This run uses the ASAP7 PDK with modified .lib files. The gates' delay, capacitance and power values were changed, so the results differ from those of the original ASAP7. The other PDK files (.lef, .gds, wire RC) are unchanged.

--- src/rtl/slow_clock_monitor.sv ---
// rtl/slow_clock_monitor.sv - slow clock receiver: edge-to-step, period measurement, stall detection
module slow_clock_monitor #(
  parameter int          WIDTH   = 32,
  parameter int unsigned TIMEOUT = 10000000
) (
  input  logic             clk,
  input  logic             reset,
  input  logic             slowClk,
  input  logic             halt,
  output logic             step,
  output logic [WIDTH-1:0] period,
  output logic             periodValid,
  output logic             stalled,
  output logic [15:0]      edgeCount
);

  localparam logic [WIDTH-1:0] TIMEOUT_W = WIDTH'(TIMEOUT);

  typedef enum logic [1:0] {WAIT_FIRST, MEASURE, STALLED} state_t;

  state_t           state, state_next;
  logic             s1, s2, s3;
  logic             rise;
  logic [WIDTH-1:0] cnt, cnt_next;
  logic [WIDTH-1:0] period_next;
  logic             valid_next;
  logic             stalled_next;

  assign rise = s2 & ~s3;

  always_ff @(posedge clk or posedge reset) begin
    if (reset) begin
      s1          <= 1'b0;
      s2          <= 1'b0;
      s3          <= 1'b0;
      cnt         <= '0;
      state       <= WAIT_FIRST;
      period      <= '0;
      periodValid <= 1'b0;
      stalled     <= 1'b0;
      step        <= 1'b0;
      edgeCount   <= 16'd0;
    end else begin
      s1          <= slowClk;
      s2          <= s1;
      s3          <= s2;
      cnt         <= cnt_next;
      state       <= state_next;
      period      <= period_next;
      periodValid <= valid_next;
      stalled     <= stalled_next;
      step        <= rise & ~halt;
      if (step) edgeCount <= edgeCount + 16'd1;
    end
  end

  always_comb begin
    cnt_next     = cnt;
    state_next   = state;
    period_next  = period;
    valid_next   = periodValid;
    stalled_next = stalled;

    // Saturate so a very long stall can never alias back onto TIMEOUT.
    if (rise)            cnt_next = WIDTH'(1);
    else if (cnt != '1)  cnt_next = cnt + 1'b1;

    // A rise always takes priority over a coincident timeout.
    case (state)
      WAIT_FIRST: begin
        if (rise) begin
          state_next = MEASURE;
        end else if (cnt == TIMEOUT_W) begin
          state_next   = STALLED;
          stalled_next = 1'b1;
        end
      end
      MEASURE: begin
        if (rise) begin
          period_next = cnt;
          valid_next  = 1'b1;
        end else if (cnt == TIMEOUT_W) begin
          state_next   = STALLED;
          stalled_next = 1'b1;
          valid_next   = 1'b0;
        end
      end
      STALLED: begin
        if (rise) begin
          state_next   = MEASURE;
          stalled_next = 1'b0;
        end
      end
      default: state_next = WAIT_FIRST;
    endcase
  end

endmodule

--- config.mk ---
export PLATFORM = asap7
export DESIGN_NAME = slow_clock_monitor
export DESIGN_NICKNAME = d
export VERILOG_FILES = /design/src/rtl/slow_clock_monitor.sv
export SDC_FILE = /design/constraint.sdc
export NUM_CORES = 1
export LEC_CHECK = 0
export BC_NLDM_LIB_FILES = /design/modified/asap7sc7p5t_AO_RVT_FF_nldm_211120.lib /design/modified/asap7sc7p5t_INVBUF_RVT_FF_nldm_220122.lib /design/modified/asap7sc7p5t_OA_RVT_FF_nldm_211120.lib /design/modified/asap7sc7p5t_SIMPLE_RVT_FF_nldm_211120.lib /design/modified/asap7sc7p5t_SEQ_RVT_FF_nldm_220123.lib
export BUFFER_PORTS_ARGS = -buffer_cell BUFx2_ASAP7_75t_R
export CAP_MARGIN = 40
export CORE_ASPECT_RATIO = 0.7
export CORE_UTILIZATION = 45
export CORNER = BC
export DETAILED_ROUTE_END_ITERATION = 12
export PLACE_DENSITY_LB_ADDON = 0.3
export SYNTH_ARGS = -nofsm -noshare
export SYNTH_HDL_FRONTEND = slang
export SYNTH_SLANG_ARGS = --single-unit
--- constraint.sdc ---
# times in ps, capacitances in fF
create_clock -name clk -period 230 [get_ports clk]
set_clock_uncertainty 15 [all_clocks]
set_input_delay 57.5 -clock clk [delete_from_list [all_inputs] [get_ports clk]]
set_output_delay 57.5 -clock clk [all_outputs]
set_load 5 [all_outputs]
--- asap7_excerpts/config.mk ---
# From asap7/config.mk (excerpt)
# A value set with ?= is a default, which the design's own settings replace.
export DONT_USE_CELLS          = *x1p*_ASAP7* *xp*_ASAP7*
export DONT_USE_CELLS          += SDF* ICG*
export IO_PLACER_H             ?= M4
export IO_PLACER_V             ?= M5
export MIN_ROUTING_LAYER       ?= M2
export MIN_CLK_ROUTING_LAYER   ?= M4
export MAX_ROUTING_LAYER       ?= M7
--- asap7_excerpts/tech.lef ---
# From asap7/lef/asap7_tech_1x_201209.lef (excerpt)
LAYER M1
  TYPE ROUTING ;
  DIRECTION VERTICAL ;
  PITCH 0.036 ;
  WIDTH 0.018 ;
END M1
LAYER M2
  TYPE ROUTING ;
  DIRECTION HORIZONTAL ;
  WIDTH 0.018 ;
  PITCH 0.045 0.036 ;
END M2
LAYER M3
  TYPE ROUTING ;
  DIRECTION VERTICAL ;
  PITCH 0.036 ;
  WIDTH 0.018 ;
END M3
LAYER M4
  TYPE ROUTING ;
  DIRECTION HORIZONTAL ;
  PITCH 0.048 ;
  WIDTH 0.024 ;
END M4
LAYER M5
  TYPE ROUTING ;
  DIRECTION VERTICAL ;
  PITCH 0.048 ;
  WIDTH 0.024 ;
END M5
LAYER M6
  TYPE ROUTING ;
  DIRECTION HORIZONTAL ;
  PITCH 0.064 ;
  WIDTH 0.032 ;
END M6
LAYER M7
  TYPE ROUTING ;
  DIRECTION VERTICAL ;
  PITCH 0.064 ;
  WIDTH 0.032 ;
  TYPE ROUTING ;
  DIRECTION VERTICAL ;
END M7
# From asap7/lef/asap7sc7p5t_28_R_1x_220121a.lef (excerpt)
SITE asap7sc7p5t
  CLASS CORE ;
  SIZE 0.054 BY 0.270 ;
END asap7sc7p5t
--- asap7_excerpts/setRC.tcl ---
# From asap7/setRC.tcl (excerpt)
# kohm/um and fF/um, for estimates until the routed wires are extracted.
set_layer_rc -layer M2 -resistance 4.62311E-02 -capacitance 1.84542E-01
set_layer_rc -layer M3 -resistance 3.63251E-02 -capacitance 1.53955E-01
set_layer_rc -layer M4 -resistance 2.03083E-02 -capacitance 1.89434E-01
set_layer_rc -layer M5 -resistance 1.93005E-02 -capacitance 1.71593E-01
set_layer_rc -layer M6 -resistance 1.18619E-02 -capacitance 1.76146E-01
set_layer_rc -layer M7 -resistance 1.25311E-02 -capacitance 1.47030E-01
set_wire_rc -signal -resistance 3.23151E-02 -capacitance 1.73323E-01
set_wire_rc -clock -resistance 5.13971E-02 -capacitance 1.44549E-01
--- asap7_excerpts/modified/cells.lib ---
/* modified .lib (not the original values) */
/* Excerpt of the modified library that the flow read. Cells: for some kinds of gate, the type with
   the most total area after synthesis of the first run. It also covers part of the worst setup path
   after layout of the first run. Some of that path's arcs have their delay table, with only the
   index points near the path's slews and loads. Where several tables fit an arc's edges, the
   slowest sets its delay; tables that set no delay on this path are left out. Further tables are
   examples, with their first few index points only. All files have the units and conditions of the
   first. Everything else is left out. */
/* /design/modified/asap7sc7p5t_AO_RVT_FF_nldm_211120.lib (modified) */
library (asap7sc7p5t_AO_RVT_FF_nldm_211120) {
  delay_model : table_lookup;
  capacitive_load_unit (1,ff);
  leakage_power_unit : "1pW";
  time_unit : "1ps";
  voltage_unit : "1V";
  nom_voltage : 0.77;
  lu_table_template (delay_template_7x7_x1) {
    variable_1 : input_net_transition;
    variable_2 : total_output_net_capacitance;
  }
  cell (AO21x1_ASAP7_75t_R) {
    area : 0.08748;
    leakage_power () {
      value : 186.994;
    }
    pin (Y) {
      direction : output;
      function : "(A1 * A2) + (B)";
      max_capacitance : 46.08;
    }
    pin (A1) {
      direction : input;
      capacitance : 0.638608;
    }
    pin (A2) {
      direction : input;
      capacitance : 0.653198;
    }
    pin (B) {
      direction : input;
      capacitance : 0.653497;
    }
  }
  cell (AO21x2_ASAP7_75t_R) {
    area : 0.10206;
    pin (Y) {
      direction : output;
      function : "(A1 * A2) + (B)";
      max_capacitance : 92.16;
      timing () {
        related_pin : "B";
        timing_sense : positive_unate;
        timing_type : combinational;
        when : "(!A1 * A2)";
        cell_fall (delay_template_7x7_x1) {
          index_1 ("5, 10");
          index_2 ("1.44, 2.88");
          values ( \
            "16.3606, 18.5958", \
            "17.3749, 19.6178" \
          );
        }
      }
    }
    pin (A1) {
      direction : input;
      capacitance : 0.638224;
    }
    pin (A2) {
      direction : input;
      capacitance : 0.654625;
    }
    pin (B) {
      direction : input;
      capacitance : 0.654885;
    }
  }
  cell (AOI211x1_ASAP7_75t_R) {
    area : 0.17496;
    pin (Y) {
      direction : output;
      function : "(!A1 * !B * !C) + (!A2 * !B * !C)";
      max_capacitance : 46.08;
      timing () {
        related_pin : "A1";
        timing_sense : negative_unate;
        timing_type : combinational;
        cell_fall (delay_template_7x7_x1) {
          index_1 ("10, 20, 40");
          index_2 ("2.88, 5.76");
          values ( \
            "18.945, 29.3562", \
            "20.682, 31.1703", \
            "24.162, 34.8374" \
          );
        }
      }
    }
    pin (A1) {
      direction : input;
      capacitance : 0.943243;
    }
    pin (A2) {
      direction : input;
      capacitance : 1.02691;
    }
    pin (B) {
      direction : input;
      capacitance : 1.00433;
    }
    pin (C) {
      direction : input;
      capacitance : 1.09147;
    }
  }
}
/* /design/modified/asap7sc7p5t_INVBUF_RVT_FF_nldm_220122.lib (modified) */
library (asap7sc7p5t_INVBUF_RVT_FF_nldm_211120) {
  lu_table_template (delay_template_7x7_x1) {
    variable_1 : input_net_transition;
    variable_2 : total_output_net_capacitance;
  }
  cell (BUFx2_ASAP7_75t_R) {
    area : 0.0729;
    leakage_power () {
      value : 128.728;
    }
    pin (Y) {
      direction : output;
      function : "A";
      max_capacitance : 92.16;
    }
    pin (A) {
      direction : input;
      capacitance : 0.513567;
    }
  }
  cell (BUFx3_ASAP7_75t_R) {
    area : 0.08748;
    pin (Y) {
      direction : output;
      function : "A";
      max_capacitance : 92.16;
      timing () {
        related_pin : "A";
        timing_sense : positive_unate;
        timing_type : combinational;
        cell_rise (delay_template_7x7_x1) {
          index_1 ("10, 20, 40");
          index_2 ("2.88, 5.76, 11.52");
          values ( \
            "9.45766, 11.3052, 14.7018", \
            "11.1968, 13.0524, 16.4214", \
            "13.5222, 15.3987, 18.8268" \
          );
        }
      }
    }
    pin (A) {
      direction : input;
      capacitance : 0.617227;
    }
  }
  cell (INVx1_ASAP7_75t_R) {
    area : 0.04374;
    leakage_power () {
      value : 69.1463;
    }
    pin (Y) {
      direction : output;
      function : "!A";
      max_capacitance : 46.08;
      timing () {
        related_pin : "A";
        timing_sense : negative_unate;
        timing_type : combinational;
        cell_rise (delay_template_7x7_x1) {
          index_1 ("5, 10, 20");
          index_2 ("0.72, 1.44");
          values ( \
            "4.68473, 6.46604", \
            "6.01789, 7.98289", \
            "7.90457, 10.5147" \
          );
        }
      }
    }
    pin (A) {
      direction : input;
      capacitance : 0.704227;
    }
  }
}
/* /design/modified/asap7sc7p5t_OA_RVT_FF_nldm_211120.lib (modified) */
library (asap7sc7p5t_OA_RVT_FF_nldm_211120) {
  lu_table_template (delay_template_7x7_x1) {
    variable_1 : input_net_transition;
    variable_2 : total_output_net_capacitance;
  }
  power_lut_template (power_template_7x7_x1) {
    variable_1 : input_transition_time;
    variable_2 : total_output_net_capacitance;
  }
  cell (OA21x2_ASAP7_75t_R) {
    area : 0.10206;
    leakage_power () {
      value : 139.704;
    }
    pin (Y) {
      direction : output;
      function : "(A1 * B) + (A2 * B)";
      max_capacitance : 92.16;
      timing () {
        related_pin : "A1";
        timing_sense : positive_unate;
        timing_type : combinational;
        cell_rise (delay_template_7x7_x1) {
          index_1 ("5, 10, 20");
          index_2 ("1.44, 2.88");
          values ( \
            "11.3617, 13.2", \
            "12.4233, 14.262", \
            "14.4588, 16.2786" \
          );
        }
      }
      internal_power () {
        related_pin : "B";
        when : "(!A1 * A2)";
        rise_power (power_template_7x7_x1) {
          index_1 ("5, 10");
          index_2 ("1.44, 2.88, 5.76");
          values ( \
            "0.207834, 0.217452, 0.22817", \
            "0.202186, 0.211166, 0.222454" \
          );
        }
      }
    }
    pin (A1) {
      direction : input;
      capacitance : 0.494686;
    }
    pin (A2) {
      direction : input;
      capacitance : 0.518792;
    }
    pin (B) {
      direction : input;
      capacitance : 0.509057;
    }
  }
}
/* /design/modified/asap7sc7p5t_SIMPLE_RVT_FF_nldm_211120.lib (modified) */
library (asap7sc7p5t_SIMPLE_RVT_FF_nldm_250407) {
  lu_table_template (delay_template_7x7) {
    variable_1 : input_net_transition;
    variable_2 : total_output_net_capacitance;
  }
  power_lut_template (power_template_7x7) {
    variable_1 : input_transition_time;
    variable_2 : total_output_net_capacitance;
  }
  cell (AND2x2_ASAP7_75t_R) {
    area : 0.08748;
    cell_leakage_power : 126.118;
    leakage_power () {
      value : 126.118;
    }
    pin (Y) {
      direction : output;
      function : "(A * B)";
      max_capacitance : 92.16;
    }
    pin (A) {
      direction : input;
      capacitance : 0.554216;
    }
    pin (B) {
      direction : input;
      capacitance : 0.565471;
    }
  }
  cell (AND5x1_ASAP7_75t_R) {
    area : 0.11664;
    pin (Y) {
      direction : output;
      function : "(A * B * C * D * E)";
      max_capacitance : 368.64;
      timing () {
        related_pin : "E";
        timing_sense : positive_unate;
        timing_type : combinational;
        cell_fall (delay_template_7x7) {
          index_1 ("40, 80, 160");
          index_2 ("5.76, 11.52");
          values ( \
            "39.5223, 52.8808", \
            "47.8399, 61.2406", \
            "59.7346, 73.081" \
          );
        }
      }
    }
    pin (A) {
      direction : input;
      capacitance : 0.554465;
    }
    pin (B) {
      direction : input;
      capacitance : 0.510618;
    }
    pin (C) {
      direction : input;
      capacitance : 0.509233;
    }
    pin (D) {
      direction : input;
      capacitance : 0.508918;
    }
    pin (E) {
      direction : input;
      capacitance : 0.549197;
    }
  }
  cell (NAND2x1_ASAP7_75t_R) {
    area : 0.08748;
    cell_leakage_power : 84.7064;
    leakage_power () {
      value : 84.7064;
    }
    pin (Y) {
      direction : output;
      function : "(!A) + (!B)";
      max_capacitance : 46.08;
      timing () {
        related_pin : "A";
        timing_sense : negative_unate;
        timing_type : combinational;
        cell_rise (delay_template_7x7) {
          index_1 ("5, 10");
          index_2 ("0.72, 1.44");
          values ( \
            "4.80806, 6.04946", \
            "5.82427, 7.07308" \
          );
        }
      }
      internal_power () {
        related_pin : "B";
        rise_power (power_template_7x7) {
          index_1 ("5, 10, 20");
          index_2 ("0.72, 1.44, 2.88");
          values ( \
            "0.305611, 0.334131, 0.360227", \
            "0.278735, 0.303479, 0.332261", \
            "0.269234, 0.284037, 0.303896" \
          );
        }
      }
    }
    pin (A) {
      direction : input;
      capacitance : 0.841604;
    }
    pin (B) {
      direction : input;
      capacitance : 0.842829;
    }
  }
  cell (NOR3x1_ASAP7_75t_R) {
    area : 0.16038;
    cell_leakage_power : 54.79;
    leakage_power () {
      value : 54.79;
    }
    pin (Y) {
      direction : output;
      function : "(!A * !B * !C)";
      max_capacitance : 46.08;
    }
    pin (A) {
      direction : input;
      capacitance : 1.50699;
    }
    pin (B) {
      direction : input;
      capacitance : 1.46631;
    }
    pin (C) {
      direction : input;
      capacitance : 1.42506;
    }
  }
  cell (NOR3x2_ASAP7_75t_R) {
    area : 0.2916;
    pin (Y) {
      direction : output;
      function : "(!A * !B * !C)";
      max_capacitance : 92.16;
      timing () {
        related_pin : "A";
        timing_sense : negative_unate;
        timing_type : combinational;
        cell_rise (delay_template_7x7) {
          index_1 ("20, 40, 80");
          index_2 ("1.44, 2.88, 5.76");
          values ( \
            "7.66555, 9.76997, 13.2486", \
            "9.42903, 12.1066, 16.5638", \
            "11.639, 15.1035, 20.8978" \
          );
        }
      }
    }
    pin (A) {
      direction : input;
      capacitance : 3.04549;
    }
    pin (B) {
      direction : input;
      capacitance : 2.97721;
    }
    pin (C) {
      direction : input;
      capacitance : 2.76347;
    }
  }
  cell (OR3x1_ASAP7_75t_R) {
    area : 0.08748;
    cell_leakage_power : 125.228;
    leakage_power () {
      value : 125.228;
    }
    pin (Y) {
      direction : output;
      function : "(A) + (B) + (C)";
      max_capacitance : 46.08;
    }
    pin (A) {
      direction : input;
      capacitance : 0.496808;
    }
    pin (B) {
      direction : input;
      capacitance : 0.466022;
    }
    pin (C) {
      direction : input;
      capacitance : 0.491164;
    }
  }
  cell (OR5x1_ASAP7_75t_R) {
    area : 0.11664;
    pin (Y) {
      direction : output;
      function : "(A) + (B) + (C) + (D) + (E)";
      max_capacitance : 46.08;
      timing () {
        related_pin : "E";
        timing_sense : positive_unate;
        timing_type : combinational;
        cell_fall (delay_template_7x7) {
          index_1 ("10, 20, 40");
          index_2 ("0.72, 1.44, 2.88, 5.76");
          values ( \
            "22.6407, 24.8578, 28.4715, 34.4177", \
            "23.6588, 25.8776, 29.4863, 35.4236", \
            "25.3232, 27.5524, 31.1648, 37.1242" \
          );
        }
      }
    }
    pin (A) {
      direction : input;
      capacitance : 0.431178;
    }
    pin (B) {
      direction : input;
      capacitance : 0.397083;
    }
    pin (C) {
      direction : input;
      capacitance : 0.39556;
    }
    pin (D) {
      direction : input;
      capacitance : 0.395869;
    }
    pin (E) {
      direction : input;
      capacitance : 0.426853;
    }
  }
  cell (TIEHIx1_ASAP7_75t_R) {
    area : 0.04374;
    cell_leakage_power : 1.75564;
    leakage_power () {
      value : 1.75564;
    }
    pin (H) {
      direction : output;
      function : "1";
    }
  }
  cell (XNOR2x2_ASAP7_75t_R) {
    area : 0.16038;
    cell_leakage_power : 334.972;
    leakage_power () {
      value : 334.972;
    }
    pin (Y) {
      direction : output;
      function : "(A * B) + (!A * !B)";
      max_capacitance : 92.16;
      timing () {
        related_pin : "A";
        timing_sense : non_unate;
        timing_type : combinational;
        cell_rise (delay_template_7x7) {
          index_1 ("5, 10, 20");
          index_2 ("1.44, 2.88");
          values ( \
            "11.8191, 13.1115", \
            "12.4777, 13.7732", \
            "13.6304, 14.9242" \
          );
        }
      }
    }
    pin (A) {
      direction : input;
      capacitance : 0.952371;
    }
    pin (B) {
      direction : input;
      capacitance : 0.892619;
    }
  }
}
/* /design/modified/asap7sc7p5t_SEQ_RVT_FF_nldm_220123.lib (modified) */
library (asap7sc7p5t_SEQ_RVT_FF_nldm_220123) {
  lu_table_template (delay_template_7x7) {
    variable_1 : input_net_transition;
    variable_2 : total_output_net_capacitance;
  }
  power_lut_template (passive_power_template_7x1) {
    variable_1 : input_transition_time;
  }
  cell (DFFASRHQNx1_ASAP7_75t_R) {
    area : 0.37908;
    leakage_power () {
      value : 440.45;
    }
    pin (QN) {
      direction : output;
      function : "IQN";
      max_capacitance : 46.08;
      timing () {
        related_pin : "CLK";
        timing_sense : non_unate;
        timing_type : rising_edge;
        cell_fall (delay_template_7x7) {
          index_1 ("10, 20");
          index_2 ("2.88, 5.76");
          values ( \
            "47.3286, 56.7664", \
            "50.0771, 59.5154" \
          );
        }
      }
    }
    pin (CLK) {
      direction : input;
      capacitance : 0.427679;
      internal_power () {
        when : "(!D * !RESETN * !SETN * !QN)";
        rise_power (passive_power_template_7x1) {
          index_1 ("5, 10");
          values ( \
            "0.391365, 0.385702" \
          );
        }
      }
    }
    pin (D) {
      direction : input;
      capacitance : 0.529915;
    }
    pin (RESETN) {
      direction : input;
      capacitance : 0.682473;
    }
    pin (SETN) {
      direction : input;
      capacitance : 0.989791;
    }
    ff (IQN,IQNN) {
      clear : "!SETN";
      clocked_on : "CLK";
      next_state : "!D";
      preset : "!RESETN";
    }
  }
}
Results with the modified .lib:
* Yosys cells after proc, flatten, opt, wreduce, memory -nomap -nowiden *
Index checks and enable logic that the tools add are counted.

storage, ports and cells
  bits in registers = 88
  bits of input ports = 4
  output and inout bits = 51

cells by class
  $add $sub $neg = 2
  eq/ne operators = 8
  muxes and demuxes = 13
  bitwise logic cells = 4
  reductions and logical operators = 9

operators by type and width
  operator               number
  $mux 32                2
  $add 32x1->32 const B  1
  $eq 32x24->1 const B   1
  $ne 32x32->1 const B   1
  $add 16x1->16 const B  1
  $mux 2                 4
  $ne 2x2->1 const B     3
  $pmux 2 s3             1
  $reduce_and 2->1       3
  $reduce_bool 2->1      3
  $mux 1                 5
  $reduce_and 4->1       1
  $and 1x1->1            2
  $eq 2x1->1 const B     1
  $eq 2x2->1 const B     1
  $logic_not 2->1        1
  $ne 2x1->1 const B     1
  $not 1->1              2
  $pmux 1 s2             1
  $reduce_or 2->1        1

* Longest topological paths before layout *
Gate-level depths: netlist of the first run.

  depth in word-level cells = 4
  gate-level depth with buffers = 9
  mapped depth without buffers = 6

* Least setup slack after synthesis of the first run *
Ideal clock, no wire load.

  path kind = register to register
  start = register cnt[3]
  end = register cnt[13]
  library setup time = 4.9 ps
  arrival = 189.0 ps
  required time = 210.1 ps
  slack = 21.1 ps
  stages on the path, launching flop included = 9
  buffers on the path = 2
  cell sequence = DFFASRHQNx1 > OR5x1 > OR5x1 > BUFx6f > NOR3x2 > BUFx6f > AOI211x1 > AND5x1 > AO21x2

on the way
  word-level cells in the longest chain between the ends = 3
  elaborated cells between the ends (all ways) = 5
  those cells by class = add/sub: 1; eq/ne: 1; mux: 2; reduce/logical: 1

ends and longest elaborated chain
  item                    RTL line  RTL
  from (decl)             24        logic [WIDTH-1:0] cnt, cnt_next;
  from (signal assigned)  47        cnt <= cnt_next;
  $add 32x1->32           66        else if (cnt != '1) cnt_next = cnt + 1'b1;
  $mux 32                 66
  $mux 32                 65        if (rise) cnt_next = WIDTH'(1);

Several ways; a longest one is shown, not always the timed one. The select of a mux whose other input is x is not followed.
A chain may end at the register's enable or synchronous reset.

* Final worst setup path of the first run *
  start = register cnt[4]
  end = register cnt[13]

The elaborated chain is that of the path after synthesis.

* The excerpt's cells in the synthesized netlist of the first run *
instances and area
  cell              number  total area (um^2)
  DFFASRHQNx1       88      33.359
  OA21x2            37      3.776
  NAND2x1           36      3.149
  INVx1             65      2.843
  OR3x1             27      2.362
  XNOR2x2           12      1.925
  AND2x2            20      1.750
  AO21x1            17      1.487
  BUFx2             20      1.458
  OR5x1             6       0.700
  AND5x1            3       0.350
  AOI211x1          2       0.350
  NOR3x1            2       0.321
  NOR3x2            1       0.292
  AO21x2            1       0.102
  TIEHIx1           1       0.044
  other types (15)  78      8.894
  total             416     63.161

* Cell delays on the worst setup path of the routed design of the first run *
With extracted wires. A load is pins plus wire; the timer also models wire resistance, so a delay can differ from the table's value at that load.

launch
  path kind = register to register
  clock arrival at the launching flip-flop = 28.4 ps

arcs
  cell         arc      edges       input wire delay (ps)  input slew (ps)  fanout  output load (fF)  arc delay (ps)  output arrival (ps)
  DFFASRHQNx1  CLK->QN  rise->fall  0.0                    11.0             4       3.53              49.6            78.0
  OR5x1        E->Y     fall->fall  0.3                    30.3             4       2.45              29.1            107.5
  OR5x1        E->Y     fall->fall  0.3                    14.8             2       4.35              31.7            139.4
  NOR3x2       A->Y     fall->rise  0.5                    22.4             2       1.84              8.5             148.4
  BUFx3        A->Y     rise->rise  0.1                    11.9             10      7.92              12.5            161.0
  AOI211x1     A1->Y    rise->fall  0.2                    12.8             5       4.36              24.5            185.7
  AND5x1       E->Y     fall->fall  0.8                    50.0             1       0.75              30.0            216.5
  AO21x2       B->Y     fall->fall  0.1                    7.4              1       0.63              15.6            232.1

at the end point
  arrival = 232.1 ps
  required time = 240.3 ps
  slack = 8.1 ps

Results with the modified .lib:
==> metrics.md, run 1 <==
| Metric | Value |
|---|---|
| CTS Buf Count | `9` |
| Syn avg cell area | `~0.15 sq um` |
| Setup crit end kind | `register` |
| Min Hold Slack | `around 7.5 ps` |
| Drt drc | `0` |
| Relative slew slack | `about four fifths` |
| Mapped Area | `63.2 sq um` |
| Clk sinks | `~90` |
| Worst-Margin Slew | `slightly below 70 ps` |
| Post-CTS Hold Buffers | `0` |
| Synth-to-Final Area Change | `18.4%` |
| Synth warn | `1` |
| Global route overflow | `0` |
| Yosys top cell area share | `52.8%` |
| Die area | `~190 sq um` |
| Delay-heaviest family, CP | `simple AND/OR/NAND/NOR gates` |
| LEAKAGE | `approximately 65 nW` |
| Depth of the CTS H-tree | `3` |
| Crit-path most repeated cell | `OR5x1` |
| Multi-input gate area | `~25 sq um` |
| # port buffers | `54` |
| Post-CTS sizing | `0` |
| Vias/cell | `~6.5` |
| DR iter-0 viols | `94` |
| Horiz. Die Dim | `around 16 um` |
| Min-delay src | `slowClk` |
| Setup WS post-layout | `between 8 and 9 ps` |
| Die height | `approximately 12 um` |
| Largest area contributor in the netlist | `DFFASRHQNx1` |
| Reg-to-Reg End | `cnt[13]$_DFFE_PP0P_` |
| CTS tree | `done` |
| Row count | `36` |
| Setup TNS | `0 ps` |
| Clock transition at path regs | `between 10 and 15 ps` |
| Commonest non-fill, non-tap cells in the layout | `DFFASRHQNx1 (88), TIEHIx1 (88), INVx1 (64), BUFx2 (54), OA21x2 (37)` |
| Final Hold Fails | `0` |
| Antenna cells | `0` |
| Routed length per instance | `approximately 1.7 um` |
| Critical Path Stages | `7` |
| Achievable frequency | `roughly 4.5 GHz` |
| First-pass GRT wire length | `between 1500 and 2000 um` |
| Main area contributors after synthesis | `DFFASRHQNx1 (53%), OA21x2 (6.0%), NAND2x1 (5.0%)` |
| Skew-Pair Late Insertion Delay | `29 ps` |
| Worst R2R Setup Slack | `8 ps` |
| CP Max Fanout | `10` |
| Final net count | `roughly 580` |
| Min Tclk post-route | `roughly 220 ps` |
| RSZ-0062 raised after global routing | `false` |
| Hold EP | `s1$_DFF_PP0_` |
| Post-CTS setup buffer count | `0` |
| Peak per-stage delay on the critical path | `~50 ps` |
| Initial Utilization | `between 40% and 50%` |
| Power after layout | `1.29 mW` |
| Vias in the first global route | `between 3000 and 4000` |
| Worst-path cell chain | `OR5x1, OR5x1, NOR3x2, BUFx3, AOI211x1, AND5x1, AO21x2` |
| Max clock buf depth | `2` |
| Req. time, crit path | `around 240 ps` |
| Via Count | `4175` |
| Slowest stage cell on the critical path | `DFFASRHQNx1` |
| Worst IR Drop VDD | `approximately 7000 uV` |
| Yosys cell types | `31` |
| Cell Pwr Density | `roughly 17000 nW/um^2` |
| Core Box Area | `about 140 sq um` |
| FF-to-FF Start | `cnt[4]$_DFFE_PP0P_` |
| Worst Path Arrival | `232 ps` |
| Hold Path Depth | `1` |
| Startpoint Class | `register` |
| Pre-CTS setup slack | `about 12 ps` |
| Final WL | `about 1100 um` |
| Hold Path Class | `primary input to register` |
| Register area | `roughly 33 sq um` |
| GRT Total Usage | `under 10%` |
| I/O pin count | `55` |
| Path depth of the worst reg2reg path | `7` |
| Tcrit/Tclk final | `between 90 and 100%` |
| Cells after Synth | `approximately 420` |
| DP HPWL | `roughly 830 um` |
| Max-cap violation count | `0` |
| Synthesis-stage register bit count | `88` |
| Share of cells above drive strength 1 | `33.7%` |
| WS Path Type | `register to register` |
| Root buffer cell | `BUFx4` |
| Routed Antenna Nets | `0` |
| Pin count of the biggest net entering global routing | `35` |
| Pre-Repair DR Iteration Count | `4` |
| Register area share after synthesis | `52.8%` |
| Placer Congestion | `roughly 0.55` |
| Slew Viols, Final | `0` |
| Fillers | `between 700 and 800` |
| Buf/Inv on CP | `1` |
| Status | `complete, no violations` |
| Final setup vio count | `0` |
==> cells in the mapped netlist (all sizes together) <==
cell type / count
AND2: 20
AND3: 11
AND4: 5
AND5: 3
AO21: 18
AO211: 1
AOI21: 3
AOI211: 2
BUF: 23
DFFASRHQN: 88
INV: 65
NAND2: 36
NOR2: 2
NOR3: 3
OA21: 37
OA211: 5
OA31: 1
OAI21: 18
OR2: 9
OR3: 28
OR4: 10
OR5: 6
TIEHI: 1
XNOR2: 12
XOR2: 9
==> layout make-up <==
class | instances | area share [%]
timing repair buffer | 81 | 8.50
clock inverter | 5 | 0.409
tap | 72 | 2.81
multi-input combinational | 239 | 33.5
sequential | 88 | 44.6
tie | 88 | 5.15
inverter | 65 | 3.82
clock buffer | 9 | 1.23
==> registers in the layout, summed over array words and instances, names as in the netlist <==
name         flops
step             1
cnt             32
edgeCount       16
state            2
stalled          1
s1               1
periodValid      1
s2               1
s3               1
period          32
==> per-layer routing <==
layer	share of wire, %	GRT usage, %	routed length, um	vias up
M4	10	2.52	112	29
M3	46	13.7	511	238
M6	0	0	0	0
M5	2.3	1.50	25	0
M2	41	17.9	460	2331
M1	-	-	-	1577
M7	0	0	0	-
==> worst max-delay path by stage <==
stage / endpoint / from / slack (ps)
2_1_floorplan: cnt[13]$_DFFE_PP0P_ / cnt[3]$_DFFE_PP0P_ / 21
3_3_place_gp: cnt[13]$_DFFE_PP0P_ / cnt[4]$_DFFE_PP0P_ / 17
3_5_place_dp: cnt[13]$_DFFE_PP0P_ / cnt[4]$_DFFE_PP0P_ / 12
4_1_cts: cnt[13]$_DFFE_PP0P_ / cnt[4]$_DFFE_PP0P_ / 10
5_1_grt: cnt[13]$_DFFE_PP0P_ / cnt[4]$_DFFE_PP0P_ / 3
6_report: cnt[13]$_DFFE_PP0P_ / cnt[4]$_DFFE_PP0P_ / 8
==> per-stage QoR <==
| stage | std cells | instance area, sq um | util, % |
|---|---|---|---|
| after floorplan | 503 | 67.0 | - |
| after global placement | 633 | 73.6 | 53.7 |
| after global routing | 647 | 74.8 | 54.6 |
| final | 647 | 74.8 | 54.6 |
| after CTS | 647 | 74.8 | 54.6 |
| after detailed placement | 633 | 73.6 | 53.7 |
==> power by group <==
part	total (mW)	internal [mW]	switching, mW	leakage (nW)
clock network	0.296	0.129	0.167	1.39
registers	0.608	0.573	0.0354	22.1
logic	0.382	0.185	0.197	41.3
==> worst reg2reg max path, stage by stage (launching register included) <==
cell and delay [ps]:
DFFASRHQNx1 50, OR5x1 29, OR5x1 32, NOR3x2 9, BUFx3 13, AOI211x1 25, AND5x1 31, AO21x2 16
==> logic make-up after synthesis <==
group | Yosys count | share of synthesized area [%]
xor+xnor | 21 | 5.33
buf+inv | 88 | 7.43
compound gates | 85 | 14.6
other cells | 1 | 0.0693
flops | 88 | 52.8
simple gates | 133 | 19.8
Note: power is estimated with default switching activity, not from simulation.
==> inputs of run 2 (changes only) <==
--- a/config.mk
+++ b/config.mk
@@ -11,6 +11,7 @@
 export CORE_ASPECT_RATIO = 0.7
 export CORE_UTILIZATION = 45
 export CORNER = BC
+export CTS_BUF_LIST = BUFx8_ASAP7_75t_R
 export DETAILED_ROUTE_END_ITERATION = 12
 export PLACE_DENSITY_LB_ADDON = 0.3
 export SYNTH_ARGS = -nofsm -noshare
Results with the modified .lib:
==> run 2 against run 1 <==
Maximum frequency is 0.66% higher. Wire length is 0.27% higher. Via count is 0.38% higher. Sequential share of layout area is 0.39 points lower. Clock-buffer cell count stayed put. Sequential power hardly changed. Power is 9.2% higher. Clock power is 39% higher. Global-route usage hardly changed. Cell area is 0.88% higher. Utilization is 0.48 points higher. Critical path depth stayed put.
==> metrics.md, run 2 (synthesis results as in run 1) <==
| Metric | Value |
|---|---|
| FF-to-FF Start | `cnt[4]$_DFFE_PP0P_` |
| CP Max Fanout | `10 (unchanged)` |
| Routed Antenna Nets | `0 (unchanged)` |
| Via Count | `4191 (+0.38%)` |
| Max clock buf depth | `2 (unchanged)` |
| Post-DP Area | `73.6 sq um (unchanged)` |
| Vias/cell | `6.48 (+0.38%)` |
| Root buffer cell | `BUFx8` |
| Peak per-stage delay on the critical path | `48 ps (about the same)` |
| Worst Setup SP | `cnt[4]$_DFFE_PP0P_` |
| Clk sinks | `88 (unchanged)` |
| Core Box Area | `137 sq um (unchanged)` |
| Die area | `192 sq um (unchanged)` |
| Worst IR Drop VDD | `7010 uV (+0.19%)` |
| Path depth of the worst reg2reg path | `7 (unchanged)` |
| Crit path to | `cnt[13]$_DFFE_PP0P_` |
| Skew-Pair Late Insertion Delay | `26 ps (-4 ps)` |
| Pre-Repair DR Iteration Count | `4 (unchanged)` |
| Cell Pwr Density | `18600 nW/um^2 (+8.3%)` |
| Post-CTS Hold Buffers | `0 (unchanged)` |
| Initial Utilization | `46.1% (unchanged)` |
| Hold Path Class | `primary input to register` |
| Global route overflow | `0 (unchanged)` |
| Worst R2R Setup Slack | `10 ps (about the same)` |
| Depth of the CTS H-tree | `3 (unchanged)` |
| CTS Buf Count | `9 (unchanged)` |
| Tcrit/Tclk final | `95.8% (-0.63 points)` |
| DR iter-0 viols | `147 (+56%)` |
| Power after layout | `1.40 mW (+9.2%)` |
| # port buffers | `54 (unchanged)` |
| Delay-heaviest family, CP | `simple AND/OR/NAND/NOR gates` |
| Final Hold Fails | `0 (unchanged)` |
| Worst-path cell chain | `OR5x1, OR5x1, NOR3x2, BUFx3, AOI211x1, AND5x1, AO21x2` |
| Pin count of the biggest net entering global routing | `35 (unchanged)` |
| Critical Path Stages | `7 (unchanged)` |
| Regs by FF count | `cnt: 32 flops, period: 32 flops, edgeCount: 16 flops` |
| GRT Total Usage | `7.21% (-0.022 points)` |
| Crit-path most repeated cell | `OR5x1` |
| Antenna cells | `0 (unchanged)` |
| Worst Path Arrival | `226 ps (-6 ps)` |
| Routed length per instance | `1.72 um (+0.27%)` |
| Post-CTS setup buffer count | `0 (unchanged)` |
| Setup TNS | `0 ps (unchanged)` |
| Horiz. Die Dim | `16.2 um (unchanged)` |
| Final net count | `576 (unchanged)` |
| Startpoint Class | `register` |
| Worst-Margin Slew | `68.1 ps (-0.844 ps)` |
| Min Tclk post-route | `220 ps (-1.45 ps)` |
| Post-CTS sizing | `0 (unchanged)` |
| Max-cap violation count | `0 (unchanged)` |
| CTS tree | `done` |
| Synth-to-Final Area Change | `19.5%` |
| Setup crit end kind | `register` |
| Req. time, crit path | `236 ps (-4 ps)` |
| Achievable frequency | `4.54 GHz (+0.66%)` |
| Slew Viols, Final | `0 (unchanged)` |
| Relative slew slack | `78.7% (+0.26 points)` |
| Row count | `36 (unchanged)` |
| Drt drc | `0 (unchanged)` |
| Die height | `11.9 um (unchanged)` |
| Status | `complete, no violations` |
| Buf/Inv on CP | `1 (unchanged)` |
| Placer Congestion | `0.547 (unchanged)` |
| First-pass GRT wire length | `1820 um (-0.38%)` |
| I/O pin count | `55 (unchanged)` |
| Reg-to-Reg End | `cnt[13]$_DFFE_PP0P_` |
| Final setup vio count | `0 (unchanged)` |
| WS Path Type | `register to register` |
| Final WL | `1110 um (+0.27%)` |
| Slowest stage cell on the critical path | `DFFASRHQNx1` |
| Final instance area | `75.5 sq um (+0.88%)` |
| DP HPWL | `828 um (unchanged)` |
| LEAKAGE | `65.9 nW (+1.6%)` |
| Clock transition at path regs | `9 ps (-3 ps)` |
| Share of cells above drive strength 1 | `33.7% (unchanged)` |
| Commonest non-fill, non-tap cells in the layout | `DFFASRHQNx1 (88), TIEHIx1 (88), INVx1 (64), BUFx2 (54), OA21x2 (37)` |
| Vias in the first global route | `3818 (+0.079%)` |
| RSZ-0062 raised after global routing | `false` |
## run 2: cell type report
class                           count  area, sq um
Clock inverter                      5        0.306
Clock buffer                        9         1.57
Inverter                           65         2.86
Tap cell                           72         2.10
Fill cell                         741         61.5
Tie cell                           88         3.85
Timing Repair Buffer               81         6.36
Multi-Input combinational cell    239         25.1
Sequential cell                    88         33.4
## run 2: power by group
part	internal, mW	leakage, nW	switching [mW]
registers	0.575	22.1	0.0354
logic	0.185	41.3	0.197
clock network	0.237	2.41	0.175
## run 2: per-layer routing
metal	routed length, um	share of wire (%)	up-vias	GRT usage, %
M7	0	0	-	0
M2	462	42	2330	17.8
M4	110	9.9	29	2.40
M3	514	46	255	13.6
M1	-	-	1577	-
M6	0	0	0	0
M5	25	2.2	0	1.63
## run 2: worst min path at each step
| stage | start | end | slack [ps] | cells past startpoint |
|---|---|---|---|---|
| final | slowClk | s1$_DFF_PP0_ | 12 | 1 |
| after global routing | slowClk | s1$_DFF_PP0_ | 11 | 1 |
| after CTS | slowClk | s1$_DFF_PP0_ | 12 | 1 |
| after detailed placement | s1$_DFF_PP0_ | s2$_DFF_PP0_ | 15 | 1 |
| after global placement | s1$_DFF_PP0_ | s2$_DFF_PP0_ | 15 | 1 |
| after floorplan | s1$_DFF_PP0_ | s2$_DFF_PP0_ | 15 | 1 |
## run 2: per-stage QoR
step                      hold slack [ps]  setup WS [ps]  instances  utilization, %
after floorplan                      14.6           21.1        503               -
after global placement               14.9           16.6        633            53.7
after detailed placement             15.2           12.0        633            53.7
after CTS                            12.1           10.5        647            55.1
after global routing                 10.9           3.10        647            55.1
final                                12.0           9.55        647            55.1
